### config.mk
export PLATFORM = ihp-sg13g2
export DESIGN_NAME = config_frame_loader
export DESIGN_NICKNAME = d
export VERILOG_FILES = /design/src/rtl/cfg_loader_pkg.sv /design/src/rtl/config_frame_loader.sv
export SDC_FILE = /design/constraint.sdc
export NUM_CORES = 1
export LEC_CHECK = 0
export BUFFER_PORTS_ARGS = -buffer_cell sg13g2_buf_2
export CAP_MARGIN = 20
export CORE_MARGIN = 22
export CORE_UTILIZATION = 40
export CTS_CLUSTER_SIZE = 4
export DETAILED_ROUTE_END_ITERATION = 16
export PLACE_DENSITY = 0.69
export SYNTH_ARGS = -nofsm -noshare
export SYNTH_HDL_FRONTEND = slang
export SYNTH_SLANG_ARGS = --single-unit
### constraint.sdc
create_clock -name CLK -period 1.7 [get_ports CLK]
set_input_delay 0.085 -clock CLK [delete_from_list [all_inputs] [get_ports CLK]]
set_output_delay 0.085 -clock CLK [all_outputs]
set_load 0.01 [all_outputs]
### src/rtl/cfg_loader_pkg.sv
// Shared types and header layout for the configuration frame loader.
package cfg_loader_pkg;

    typedef enum logic [1:0] {
        IDLE   = 2'd0,
        DATA   = 2'd1,
        STROBE = 2'd2,
        HOLD   = 2'd3
    } state_t;

    localparam logic [7:0] MARKER = 8'hC5;

    // Header word layout: [31:24] marker, [12:8] frame index, [7:0] column index.
    localparam int MARKER_MSB = 31;
    localparam int MARKER_LSB = 24;
    localparam int FIDX_MSB   = 12;
    localparam int FIDX_LSB   = 8;
    localparam int CIDX_MSB   = 7;
    localparam int CIDX_LSB   = 0;

    localparam int FIDX_W = FIDX_MSB - FIDX_LSB + 1;
    localparam int CIDX_W = CIDX_MSB - CIDX_LSB + 1;

endpackage

### src/rtl/config_frame_loader.sv
// Loads one header plus NUM_ROWS data words into FrameData, then fires one frame strobe.
// Optional frame counter port frames_done is enabled by defining CFG_LOADER_STATS_EN.
module config_frame_loader
    import cfg_loader_pkg::*;
#(
    parameter int FRAME_BITS_PER_ROW = 32,
    parameter int MAX_FRAMES_PER_COL = 20,
    parameter int NUM_ROWS           = 4,
    parameter int NUM_COLS           = 4
) (
    input  logic                                   CLK,
    input  logic                                   resetn,
    // s_data is taken on a rising edge where s_valid and s_ready are both 1;
    // s_ready depends only on the current state, never on s_valid.
    input  logic [31:0]                            s_data,
    input  logic                                   s_valid,
    output logic                                   s_ready,
    output logic [NUM_ROWS*FRAME_BITS_PER_ROW-1:0] FrameData,
    output logic [NUM_COLS*MAX_FRAMES_PER_COL-1:0] FrameStrobe,
    output logic                                   busy,
    output logic                                   frame_done,
    output logic                                   err,
    input  logic                                   err_clr
`ifdef CFG_LOADER_STATS_EN
    ,
    output logic [15:0]                            frames_done
`endif
);

    localparam int ROW_W    = (NUM_ROWS > 1) ? $clog2(NUM_ROWS) : 1;
    localparam int STROBE_W = NUM_COLS * MAX_FRAMES_PER_COL;

    state_t              state;
    state_t              state_next;
    logic [ROW_W-1:0]    row_q;
    logic [FIDX_W-1:0]   frame_q;
    logic [CIDX_W-1:0]   col_q;
    logic [7:0]          hdr_marker;
    logic [FIDX_W-1:0]   hdr_frame;
    logic [CIDX_W-1:0]   hdr_col;
    logic                accept;
    logic                hdr_ok;
    logic                last_row;
    logic                load_done;
    logic [STROBE_W-1:0] strobe_next;
    int                  strobe_idx;

    assign s_ready    = (state == IDLE) || (state == DATA);
    assign busy       = (state != IDLE);
    assign frame_done = (state == HOLD);
    assign accept     = s_valid && s_ready;

    assign hdr_marker = s_data[MARKER_MSB:MARKER_LSB];
    assign hdr_frame  = s_data[FIDX_MSB:FIDX_LSB];
    assign hdr_col    = s_data[CIDX_MSB:CIDX_LSB];
    assign hdr_ok     = (hdr_marker == MARKER)
                     && (int'(hdr_frame) < MAX_FRAMES_PER_COL)
                     && (int'(hdr_col) < NUM_COLS);

    assign last_row  = (int'(row_q) == NUM_ROWS - 1);
    assign load_done = (state == DATA) && accept && last_row;

    always_ff @(posedge CLK or negedge resetn) begin
        if (!resetn) begin
            state <= IDLE;
        end else begin
            state <= state_next;
        end
    end

    always_comb begin
        state_next = state;
        case (state)
            IDLE:    if (accept && hdr_ok) state_next = DATA;
            DATA:    if (load_done)        state_next = STROBE;
            STROBE:                        state_next = HOLD;
            HOLD:                          state_next = IDLE;
            default:                       state_next = IDLE;
        endcase
    end

    // Strobe is decoded while the last row is accepted so the register holds it during STROBE.
    always_comb begin
        strobe_next = '0;
        strobe_idx  = int'(col_q) * MAX_FRAMES_PER_COL + int'(frame_q);
        if (load_done) begin
            for (int i = 0; i < STROBE_W; i++) begin
                strobe_next[i] = (i == strobe_idx);
            end
        end
    end

    always_ff @(posedge CLK or negedge resetn) begin
        if (!resetn) begin
            FrameData   <= '0;
            FrameStrobe <= '0;
            row_q       <= '0;
            frame_q     <= '0;
            col_q       <= '0;
            err         <= 1'b0;
        end else begin
            FrameStrobe <= strobe_next;
            if (err_clr) begin
                err <= 1'b0;
            end
            // A new header error wins over a simultaneous clear.
            if (state == IDLE && accept) begin
                if (hdr_ok) begin
                    frame_q <= hdr_frame;
                    col_q   <= hdr_col;
                    row_q   <= '0;
                end else begin
                    err <= 1'b1;
                end
            end
            if (state == DATA && accept) begin
                FrameData[int'(row_q)*FRAME_BITS_PER_ROW +: FRAME_BITS_PER_ROW]
                    <= FRAME_BITS_PER_ROW'(s_data);
                if (!last_row) begin
                    row_q <= row_q + ROW_W'(1);
                end
            end
        end
    end

`ifdef CFG_LOADER_STATS_EN
    always_ff @(posedge CLK or negedge resetn) begin
        if (!resetn) begin
            frames_done <= 16'd0;
        end else if (state == HOLD) begin
            frames_done <= frames_done + 16'd1;
        end
    end
`endif

endmodule
### ihp-sg13g2_excerpts/config.mk
# Excerpt of ihp-sg13g2/config.mk
# A value set with ?= is a default, which the design's own settings replace.
export DONT_USE_CELLS += \
sg13g2_lgcp_1 \
sg13g2_sighold \
sg13g2_slgcp_1 \
sg13g2_dfrbp_2
export IO_PLACER_V ?= Metal2
export IO_PLACER_H ?= Metal3
export MIN_ROUTING_LAYER    ?= Metal2
export MAX_ROUTING_LAYER    ?= Metal5
### ihp-sg13g2_excerpts/tech.lef
# Excerpt of ihp-sg13g2/lef/sg13g2_tech.lef
LAYER Metal2
  TYPE ROUTING ;
  DIRECTION VERTICAL ;
  PITCH 0.48 ;
  WIDTH 0.20 ;
END Metal2
LAYER Metal3
  TYPE ROUTING ;
  DIRECTION HORIZONTAL ;
  PITCH 0.42 ;
  WIDTH 0.20 ;
END Metal3
LAYER Metal4
  TYPE ROUTING ;
  DIRECTION VERTICAL ;
  PITCH 0.48 ;
  WIDTH 0.20 ;
END Metal4
LAYER Metal5
  TYPE ROUTING ;
  DIRECTION HORIZONTAL ;
  PITCH 0.42 ;
  WIDTH 0.20 ;
END Metal5
# Excerpt of ihp-sg13g2/lef/sg13g2_stdcell.lef
SITE CoreSite
  CLASS CORE ;
  SIZE 0.48 BY 3.78 ;
END CoreSite
### ihp-sg13g2_excerpts/setRC.tcl
# Excerpt of ihp-sg13g2/setRC.tcl
# Resistance in kohm and capacitance in pF, per um of wire. Final timing uses extracted values instead.
set_layer_rc -layer Metal2 -resistance 2.53519E-03 -capacitance 1.69121E-04
set_layer_rc -layer Metal3 -resistance 1.54329E-03 -capacitance 1.82832E-04
set_layer_rc -layer Metal4 -resistance 6.31424E-04 -capacitance 1.66454E-04
set_layer_rc -layer Metal5 -resistance 6.84051E-04 -capacitance 8.57431E-05
set_wire_rc -signal -resistance 2.07259E-03 -capacitance 1.73072E-04
set_wire_rc -clock -resistance 2.48603E-03 -capacitance 1.44812E-04
### ihp-sg13g2_excerpts/cells.lib
/* Parts of the Liberty data used for synthesis and timing (excerpt, values as in the source).
   Cells: for some kinds of gate, the type with the most total area after synthesis of the first
   run. It also covers part of the worst setup path after layout of the first run. Delay tables are
   given for some arcs of that path, cut to the rows and columns near its slews and loads. Of an
   arc's conditions, only those that set its delay on the path are kept. Other cells, attributes and
   tables are omitted. */
/* ihp-sg13g2/lib/sg13g2_stdcell_typ_1p20V_25C.lib */
library (sg13g2_stdcell_typ_1p20V_25C) {
  delay_model : table_lookup;
  capacitive_load_unit (1,pf);
  leakage_power_unit : "1pW";
  time_unit : "1ns";
  voltage_unit : "1V";
  nom_temperature : 25;
  nom_voltage : 1.2;
  operating_conditions (sg13g2_stdcell_typ_1p20V_25C) {
    process : 1;
    temperature : 25;
    voltage : 1.2;
  }
  lu_table_template (TIMING_DELAY_7x7ds1) {
    variable_1 : input_net_transition;
    variable_2 : total_output_net_capacitance;
  }
  cell (sg13g2_buf_1) {
    area : 7.2576;
    pin (X) {
      direction : "output";
      function : "A";
      max_capacitance : 0.3;
      timing () {
        related_pin : "A";
        timing_sense : positive_unate;
        timing_type : combinational;
        cell_rise (TIMING_DELAY_7x7ds1) {
          index_1 ("0.0186, 0.0966, 0.174");
          index_2 ("0.001, 0.0234, 0.039");
          values ( \
            "0.0497009, 0.115315, 0.158891", \
            "0.0829743, 0.149228, 0.192875", \
            "0.103788, 0.170779, 0.214343" \
          );
        }
      }
    }
    pin (A) {
      direction : "input";
      capacitance : 0.00226339;
    }
  }
  cell (sg13g2_buf_2) {
    area : 9.072;
    pin (X) {
      direction : "output";
      function : "A";
      max_capacitance : 0.6;
      timing () {
        related_pin : "A";
        timing_sense : positive_unate;
        timing_type : combinational;
        cell_rise (TIMING_DELAY_7x7ds1) {
          index_1 ("0.0186, 0.0966, 0.174, 0.3294");
          index_2 ("0.001, 0.0468");
          values ( \
            "0.0560683, 0.126202", \
            "0.0935084, 0.164723", \
            "0.117733, 0.190429", \
            "0.152792, 0.229717" \
          );
        }
      }
    }
    pin (A) {
      direction : "input";
      capacitance : 0.00261926;
    }
  }
  cell (sg13g2_buf_4) {
    area : 14.5152;
    cell_leakage_power : 337.354;
    pin (X) {
      direction : "output";
      function : "A";
      max_capacitance : 1.2;
    }
    pin (A) {
      direction : "input";
      capacitance : 0.00370215;
    }
  }
  cell (sg13g2_dfrbpq_1) {
    area : 48.9888;
    cell_leakage_power : 510.516;
    pin (Q) {
      direction : "output";
      function : "IQ";
      max_capacitance : 0.3;
      timing () {
        related_pin : "CLK";
        timing_sense : non_unate;
        timing_type : rising_edge;
        cell_rise (TIMING_DELAY_7x7ds1) {
          index_1 ("0.0186, 0.0966");
          index_2 ("0.0234, 0.039, 0.0648");
          values ( \
            "0.221556, 0.264872, 0.336742", \
            "0.259702, 0.303134, 0.374646" \
          );
        }
      }
    }
    pin (CLK) {
      direction : "input";
      capacitance : 0.00276968;
    }
    pin (D) {
      direction : "input";
      capacitance : 0.00141962;
    }
    pin (RESET_B) {
      direction : "input";
      capacitance : 0.00508666;
    }
    ff (IQ,IQN) {
      clear : "RESET_B'";
      clocked_on : "CLK";
      next_state : "D";
    }
  }
  cell (sg13g2_mux2_1) {
    area : 18.144;
    cell_leakage_power : 246.339;
    pin (X) {
      direction : "output";
      function : "(!S*A0)+(S*A1)";
      max_capacitance : 0.3;
    }
    pin (A0) {
      direction : "input";
      capacitance : 0.00278055;
    }
    pin (A1) {
      direction : "input";
      capacitance : 0.00288461;
    }
    pin (S) {
      direction : "input";
      capacitance : 0.00505031;
    }
  }
  cell (sg13g2_nand3b_1) {
    area : 12.7008;
    pin (Y) {
      direction : "output";
      function : "!(!A_N*B*C)";
      max_capacitance : 0.3;
      timing () {
        related_pin : "C";
        timing_sense : negative_unate;
        timing_type : combinational;
        cell_fall (TIMING_DELAY_7x7ds1) {
          index_1 ("0.0186, 0.0966");
          index_2 ("0.0234, 0.039, 0.0648");
          values ( \
            "0.196311, 0.289526, 0.443685", \
            "0.226951, 0.320666, 0.475036" \
          );
        }
      }
    }
    pin (A_N) {
      direction : "input";
      capacitance : 0.00222256;
    }
    pin (B) {
      direction : "input";
      capacitance : 0.00297309;
    }
    pin (C) {
      direction : "input";
      capacitance : 0.00298984;
    }
  }
  cell (sg13g2_nor2_1) {
    area : 7.2576;
    cell_leakage_power : 82.9235;
    pin (Y) {
      direction : "output";
      function : "!(A+B)";
      max_capacitance : 0.3;
      timing () {
        related_pin : "B";
        timing_sense : negative_unate;
        timing_type : combinational;
        cell_rise (TIMING_DELAY_7x7ds1) {
          index_1 ("0.174, 0.3294");
          index_2 ("0.001, 0.0234");
          values ( \
            "0.0706742, 0.236449", \
            "0.0875366, 0.294866" \
          );
        }
      }
    }
    pin (A) {
      direction : "input";
      capacitance : 0.00304068;
    }
    pin (B) {
      direction : "input";
      capacitance : 0.00291906;
    }
  }
  cell (sg13g2_o21ai_1) {
    area : 9.072;
    cell_leakage_power : 126.64;
    pin (Y) {
      direction : "output";
      function : "!((A1+A2)*B1)";
      max_capacitance : 0.3;
    }
    pin (A1) {
      direction : "input";
      capacitance : 0.00337155;
    }
    pin (A2) {
      direction : "input";
      capacitance : 0.0033406;
    }
    pin (B1) {
      direction : "input";
      capacitance : 0.00320963;
    }
  }
  cell (sg13g2_xnor2_1) {
    area : 14.5152;
    pin (Y) {
      direction : "output";
      function : "!(A^B)";
      max_capacitance : 0.3;
      timing () {
        related_pin : "B";
        timing_sense : positive_unate;
        timing_type : combinational;
        when : "A";
        cell_rise (TIMING_DELAY_7x7ds1) {
          index_1 ("0.0186, 0.0966, 0.174, 0.3294");
          index_2 ("0.001, 0.0234");
          values ( \
            "0.0680719, 0.134896", \
            "0.100331, 0.168662", \
            "0.121679, 0.190904", \
            "0.151833, 0.223555" \
          );
        }
      }
      timing () {
        related_pin : "B";
        timing_sense : non_unate;
        timing_type : combinational;
        cell_rise (TIMING_DELAY_7x7ds1) {
          index_1 ("0.0186, 0.0966, 0.174");
          index_2 ("0.001, 0.0234");
          values ( \
            "0.04714, 0.18021", \
            "0.0754391, 0.216223", \
            "0.0931871, 0.250497" \
          );
        }
      }
    }
    pin (A) {
      direction : "input";
      capacitance : 0.00562179;
    }
    pin (B) {
      direction : "input";
      capacitance : 0.00508831;
    }
  }
}
# The excerpt's cells in the synthesized netlist of the first run
[synth_cell_usage] cell="dfrbpq_1" count=226 area_um2=11071.5
[synth_cell_usage] cell="mux2_1" count=142 area_um2=2576.4
[synth_cell_usage] cell="nor2_1" count=60 area_um2=435.5
[synth_cell_usage] cell="o21ai_1" count=18 area_um2=163.3
[synth_cell_usage] cell="buf_4" count=11 area_um2=159.7
[synth_cell_usage] cell="xnor2_1" count=9 area_um2=130.6
[synth_cell_usage] cell="buf_1" count=17 area_um2=123.4
[synth_cell_usage] cell="buf_2" count=12 area_um2=108.9
[synth_cell_usage] cell="nand3b_1" count=4 area_um2=50.8
[synth_cell_usage] cell="types not in the excerpt (28)" count=173 area_um2=1946.4
[synth_cell_usage] cell="all cells" count=672 area_um2=16766.5

# Cell delays on the worst setup path of the routed design of the first run
# With extracted wires. A load is pins plus wire; the timer also models wire resistance, so a delay can differ from the table's value at that load.
[layout_path_start] path_kind="register to register" launch_clk_at_ns=0.3751
[layout_arcs] cell="dfrbpq_1" pins="CLK->Q" edge_in_out="rise->rise" wire_delay_in_ns=0.0000 input_slew_ns=0.0193 fanout=7 load_pF=0.0288 arc_delay_ns=0.2366
[layout_arcs] cell="buf_2" pins="A->X" edge_in_out="rise->rise" wire_delay_in_ns=0.0002 input_slew_ns=0.1222 fanout=8 load_pF=0.0337 arc_delay_ns=0.1524
[layout_arcs] cell="buf_1" pins="A->X" edge_in_out="rise->rise" wire_delay_in_ns=0.0005 input_slew_ns=0.0796 fanout=6 load_pF=0.0268 arc_delay_ns=0.1512
[layout_arcs] cell="xnor2_1" pins="A->Y" edge_in_out="rise->rise" wire_delay_in_ns=0.0002 input_slew_ns=0.1154 fanout=1 load_pF=0.0071 arc_delay_ns=0.1280
[layout_arcs] cell="xnor2_1" pins="B->Y" edge_in_out="rise->rise" wire_delay_in_ns=0.0001 input_slew_ns=0.0928 fanout=3 load_pF=0.0129 arc_delay_ns=0.1485
[layout_arcs] cell="xnor2_1" pins="B->Y" edge_in_out="rise->rise" wire_delay_in_ns=0.0001 input_slew_ns=0.1392 fanout=2 load_pF=0.0075 arc_delay_ns=0.1320
[layout_arcs] cell="buf_1" pins="A->X" edge_in_out="rise->rise" wire_delay_in_ns=0.0001 input_slew_ns=0.1048 fanout=4 load_pF=0.0165 arc_delay_ns=0.1310
[layout_arcs] cell="nand3b_1" pins="C->Y" edge_in_out="rise->fall" wire_delay_in_ns=0.0001 input_slew_ns=0.0761 fanout=4 load_pF=0.0264 arc_delay_ns=0.2367
[layout_arcs] cell="nor2_1" pins="B->Y" edge_in_out="fall->rise" wire_delay_in_ns=0.0005 input_slew_ns=0.2394 fanout=1 load_pF=0.0051 arc_delay_ns=0.1116
[layout_path_end] arrival_time_ns=1.8049 t_required_ns=1.9443 setup_slack_ns=0.1394

==> flow_summary.toml, run 1 <==
[drt]
antenna_left = 0
dr.pass1.iters = 4
vias_per_cell = 6.002
drt-initial-drc-count = 263
wire_per_inst_microns = 35.42
drc = 0
wl_microns = 38600
vias = 6542

[timing]
rsz0062_at_grt = "false"
fin_crit_sh_pct = 91.80
max_freq_mhz = 640.8
setup_viol = 0
skew_ps = 8.623
maxSlewViolCount = 0
hold_viol_final = 0
max-slew-margin-rel_pct = 84.90
fin_setup_tns_ps = 0
finalCriticalPeriod_ps = 1561
worstMarginPinSlew_ps = 378.7
drv_fanout = 1

[global_route]
grt_overflow = 0
grt_usage_pct = 8.214
grt_pass1_wl_microns = 57020
grt_max_degree = 17
antenna_found_initial = 0
grt_pass1_vias = 7208

[critical_path]
crit_chain = "buf_2 > buf_1 > xnor2_1 > xnor2_1 > xnor2_1 > buf_1 > nand3b_1 > nor2_1"
cp.required_ps = 1940
critPathLaunch = "col_q[1]"
cp.depth = 8
cp_max_fo = 8
critPathBufInv = 3
cp_common_cell = "xnor2_1"
cp_slowest_cell = "dfrbpq_1"
cp.arrival_ps = 1800
start_kind = "register"
worstReg2RegStart = "col_q[1]"
cpPeakStageDelay_ps = 240
crit_path_end_kind = "register"
path_delay_family = "buffers and inverters"
crit_type = "register to register"
reg2reg_depth = 8

[cts]
cts_tree = "built"
cts-resized-gates = 0
cts_buffers = 74
clock_path_buffers = 3
clkLatencyLatePin_ps = 380
cts_root_buffer = "buf_8"
h-tree-depth = 4
hold_buffers = 34
postCtsSetupBuffers = 0
clk_pin_slew_ps = 20
numClockSinks = 226

[floorplanning]
core_area_sq_um = 40970
taps = 0
die-area_sq_um = 61870
io_pins = 248
row_count = 53
fp.dieW_microns = 248.7
initial_core_util_pct = 40.93
die_y_microns = 248.7

[power_and_ir_drop]
power_frac_comb_pct = 1.4
p_leak_nw = 1337
p_sw_mw = 2.448
ir_drop_v = 0.01294
p_seq_share_pct = 43.5
cellInternalPower_mw = 14.16
switching_share_pct = 14.74
power.total_mw = 16.60
power_density_nw_per_um2 = 710.7
clock_power_share_pct = 55.1

[final_layout]
instances_no_fill = 1090
fin_nets = 1120
fill_cells = 1945
area_growth_pct = 39.35
n_antenna_cell = 0
fin_util_pct = 57.03
drive_gt1_share_pct = 33.30

[synthesis]
synthesis.area_sq_um = 16770
yosysUniqueCellTypes = 37
synth_ff_type = "dfrbpq_1"
synth.top_cell.area_share_pct = 66.03
synth_common_cells = "dfrbpq_1 (226), mux2_1 (142), nor2_1 (60)"
synth_top_area_cell = "dfrbpq_1"
yosys-top-cells-area = "dfrbpq_1 (66%), mux2_1 (15%), nor2_1 (2.6%)"
yosysMostFrequentCell = "dfrbpq_1"
synth_warnings = 1
post_synth_inst_count = 672
avgSynthCellArea_sq_um = 24.95
ys_seq_elements = 226
ys_seq_area_share_pct = 66.03
syn_nets = 708

[run_status]
violations = "fanout limit"
run_status = "complete, but fails checks"

[hold_path]
hp-class = "primary input to asynchronous set/reset pin"

[job]
max_cap_violations = 0

[place]
port_buffers = 247
gp_congestion = 0.5802
place_hpwl_microns = 28160
dpl.cell_count = 974
==> worst paths after layout <==
check	slack (ps)	endpoint
setup / recovery	140	FrameStrobe[36]
hold / removal	100	FrameData[26]
setup reg to reg	140	FrameStrobe[36]
hold reg to reg	290	col_q[7]
max in group asynchronous	1020	FrameStrobe[69]
min in group CLK	290	col_q[7]
==> power by group through the flow <==
stage | combinational, mW | clock [mW] | sequential [mW]
2_1_floorplan | 0.0174 | 0 | 7.27
3_3_place_gp | 0.183 | 0 | 7.27
3_5_place_dp | 0.185 | 0 | 7.27
4_1_cts | 0.235 | 9.20 | 7.22
5_1_grt | 0.255 | 9.44 | 7.22
6_report | 0.234 | 9.15 | 7.22
==> state kept, by name, summed over array words and instances, names as in the netlist <==
name         flops
FrameData      128
row_q            2
FrameStrobe     80
col_q            8
state            2
err              1
frame_q          5
==> worst register-to-register path, stage by stage (launching register included) <==
cell,delay (ps)
dfrbpq_1,240
buf_2,150
buf_1,150
xnor2_1,130
xnor2_1,150
xnor2_1,130
buf_1,130
nand3b_1,240
nor2_1,110
==> per-layer routing <==
layer	track usage (%)	vias up	wire length, microns
Metal4	0.05675	0	585
Metal3	14.17	87	18670
Metal1	-	3359	-
Metal2	19.13	3096	19350
Metal5	0	-	0
==> area by class of cell <==
cell class	count	area [sq um]	area share [%]
sequential	226	11070	47.39
multi-input combinational	388	4977	21.30
clock buffer	81	3652	15.63
timing repair buffer	385	3607	15.44
inverter	9	48.99	0.2097
clock inverter	1	7.258	0.03106
==> stage by stage <==
stage          setup slack, ps  instance area (sq um)  hold slack, ps
2_1_floorplan            380.9                  16770           180.6
3_3_place_gp             208.8                  19150           279.7
3_5_place_dp             173.9                  19150           286.0
4_1_cts                  173.2                  23360           109.1
5_1_grt                  27.54                  23360           119.6
6_report                 139.4                  23360           104.9
==> kinds of logic (layout without fill, tap and decap cells) <==
group | count (synthesis) | after routing | synth area share (%)
multiplexers | 142 | 142 | 15.37
XOR/XNOR | 12 | 12 | 1.039
buffers and inverters | 58 | 476 | 4.285
AO/OA/AOI/OAI | 45 | 45 | 2.703
AND/OR/NAND/NOR | 189 | 189 | 10.57
flip-flops | 226 | 226 | 66.03
==> placed cells by master, fill, tap and decap left out, types with 10 or more instances in the layout <==
master and instances:
buf_2 256, dfrbpq_1 226, mux2_1 142, buf_1 92, buf_16 80, nor2_1 60
dlygate4sd3_1 34, o21ai_1 18, nor4_1 18, nand2_1 15, or2_1 15, nor3_1 14
nor2b_1 11, a22oi_1 11, a21oi_1 10
Note: power is estimated with default switching activity, not from simulation.
==> inputs of run 2 (changes only) <==
- CORE_ASPECT_RATIO: not set -> 2
- CORE_MARGIN: 22 -> 20
==> run 2 against run 1 <==
  * The run still ends with fanout limit unresolved
  * Cell count down 0.64%
  * Critical path depth up 2
  * Worst setup slack got worse by 18 ps
  * Critical path type unchanged
==> flow_summary.toml, run 2 (synthesis results as in run 1) <==
[global_route]
grt_usage_pct = 8.070
grt_pass1_wl_microns = 54040
antenna_found_initial = 0
grt_pass1_vias = 6818
grt_overflow = 0
grt_max_degree = 17

[timing]
rsz0062_at_grt = "false"
skew_ps = 6.738
max_freq_mhz = 633.6
maxSlewViolCount = 0
worstMarginPinSlew_ps = 285.1
fin_setup_tns_ps = 0
finalCriticalPeriod_ps = 1578
max-slew-margin-rel_pct = 88.63
fin_crit_sh_pct = 92.84
setup_slack_ps = 121.7
setup_viol = 0
hold_viol_final = 0
drv_fanout = 1

[floorplanning]
fp.dieW_microns = 184.8
initial_core_util_pct = 40.93
io_pins = 248
taps = 0
die_y_microns = 329.5
row_count = 75
die-area_sq_um = 60890
core_area_sq_um = 40960

[power_and_ir_drop]
clock_power_share_pct = 55.1
power_density_nw_per_um2 = 711.7
cellInternalPower_mw = 14.19
ir_drop_v = 0.005511
switching_share_pct = 14.49
p_sw_mw = 2.405
p_leak_nw = 1330
p_seq_share_pct = 43.5
power_frac_comb_pct = 1.4

[critical_path]
cp.arrival_ps = 1730
cp_max_fo = 8
r2r-end = "FrameStrobe[66]"
start_kind = "register"
reg2reg_depth = 10
rrSetupSlack_ps = 120
critPathLaunch = "col_q[2]"
crit_path_end_kind = "register"
critPathCapture = "FrameStrobe[66]"
worstReg2RegStart = "col_q[2]"
cp.required_ps = 1850
crit_type = "register to register"

[cts]
clock_path_buffers = 3
h-tree-depth = 4
clk_pin_slew_ps = 20
cts_root_buffer = "buf_16"
numClockSinks = 226
cts_buffers = 74
cts_tree = "built"
clkLatencyLatePin_ps = 300

[place]
pre_cts_ws_ps = 153.6
gp_congestion = 0.5626
place_hpwl_microns = 27760
port_buffers = 247

[job]
max_cap_violations = 0

[final_layout]
drive_gt1_share_pct = 34.53
layout_common_cells = "buf_2 (265), dfrbpq_1 (226), mux2_1 (142)"
area_growth_pct = 39.09
largest_register = "FrameData"
n_antenna_cell = 0
largest_reg_flops = 128
top_regs = "FrameData x128, FrameStrobe x80, col_q x8"
fin_nets = 1113
layout_commonest_cell = "buf_2"

[drt]
vias_per_cell = 6.003
wire_per_inst_microns = 34.06
dr.pass1.iters = 4
antenna_left = 0
drc = 0
vias = 6501
drt-initial-drc-count = 333
wl_microns = 36890

[run_status]
violations = "fanout limit"
run_status = "complete, but fails checks"

[hold_path]
hp-class = "primary input to register"
## run 2: cell types whose count changed in the layout (fill, tap and decap cells not counted)
cell           delta
buf_1            -11
dlygate4sd3_1     -6
nor3_2            +1
nor3_1            -1
buf_16            +1
buf_2             +9
## run 2: worst max-delay path, cell delays in order (launching register included)
cell and delay, ps:
dfrbpq_1 240, buf_2 160, buf_1 150, o21ai_1 70, o21ai_1 110, xnor2_1 100
nor2_1 70, a22oi_1 90, buf_1 180, buf_1 120, nor4_1 150
## run 2: how the worst min path moves through the flow
| stage | depth (start not counted) | endpoint | slack (ps) | from |
|---|---|---|---|---|
| after detailed placement | 1 | col_q[6] | 280 | col_q[6] |
| after global routing | 2 | FrameData[43] | 7 | s_data[11] |
| after CTS | 2 | FrameData[7] | 4 | s_data[7] |
| after global placement | 1 | col_q[7] | 280 | col_q[7] |
| final | 2 | FrameData[105] | 50 | s_data[9] |
| after floorplan | 0 | FrameData[0] | 180 | resetn |
## run 2: power groups by stage
stage,combinational (mW),clock [mW],sequential [mW]
6_report,0.226,9.15,7.22
2_1_floorplan,0.0174,0,7.27
5_1_grt,0.246,9.47,7.22
3_5_place_dp,0.187,0,7.26
3_3_place_gp,0.185,0,7.27
4_1_cts,0.225,9.22,7.22
## run 2: per-layer routing
layer | track usage (%) | up-vias | routed length (microns)
Metal2 | 21.53 | 3031 | 20400
Metal4 | 0.2863 | 0 | 1051
Metal1 | - | 3334 | -
Metal3 | 11.58 | 136 | 15440
Metal5 | 0 | - | 0
## run 2: area by class of cell
type	count	area [sq um]
Fill cell	1986	17640
Timing Repair Buffer	378	3534
Clock inverter	1	7.258
Clock buffer	81	3674
Multi-Input combinational cell	388	4984
Sequential cell	226	11070
Inverter	9	48.99
## run 2: per-stage QoR
step / utilization [%] / hold slack (ps) / cells / power (mW) / area, sq um
finish: 56.93 / 45.39 / 1083 / 16.60 / 23320
global route: 56.93 / 6.718 / 1083 / 16.93 / 23320
CTS: 56.82 / 3.733 / 1080 / 16.67 / 23270
detailed placement: 46.79 / 277.6 / 972 / 7.452 / 19170
global placement: 46.79 / 275.4 / 972 / 7.450 / 19170
floorplan: - / 180.6 / 672 / 7.288 / 16770
## run 2: what timing repair did
| item | CTS | global route |
|---|---|---|
| endpoints found under the hold margin | 88 | 5 |
| setup buffers | 0 | 1 |
| gates resized for setup | 0 | 1 |
| hold buffers | 26 | 2 |
| endpoints found under the setup margin | 0 | 5 |
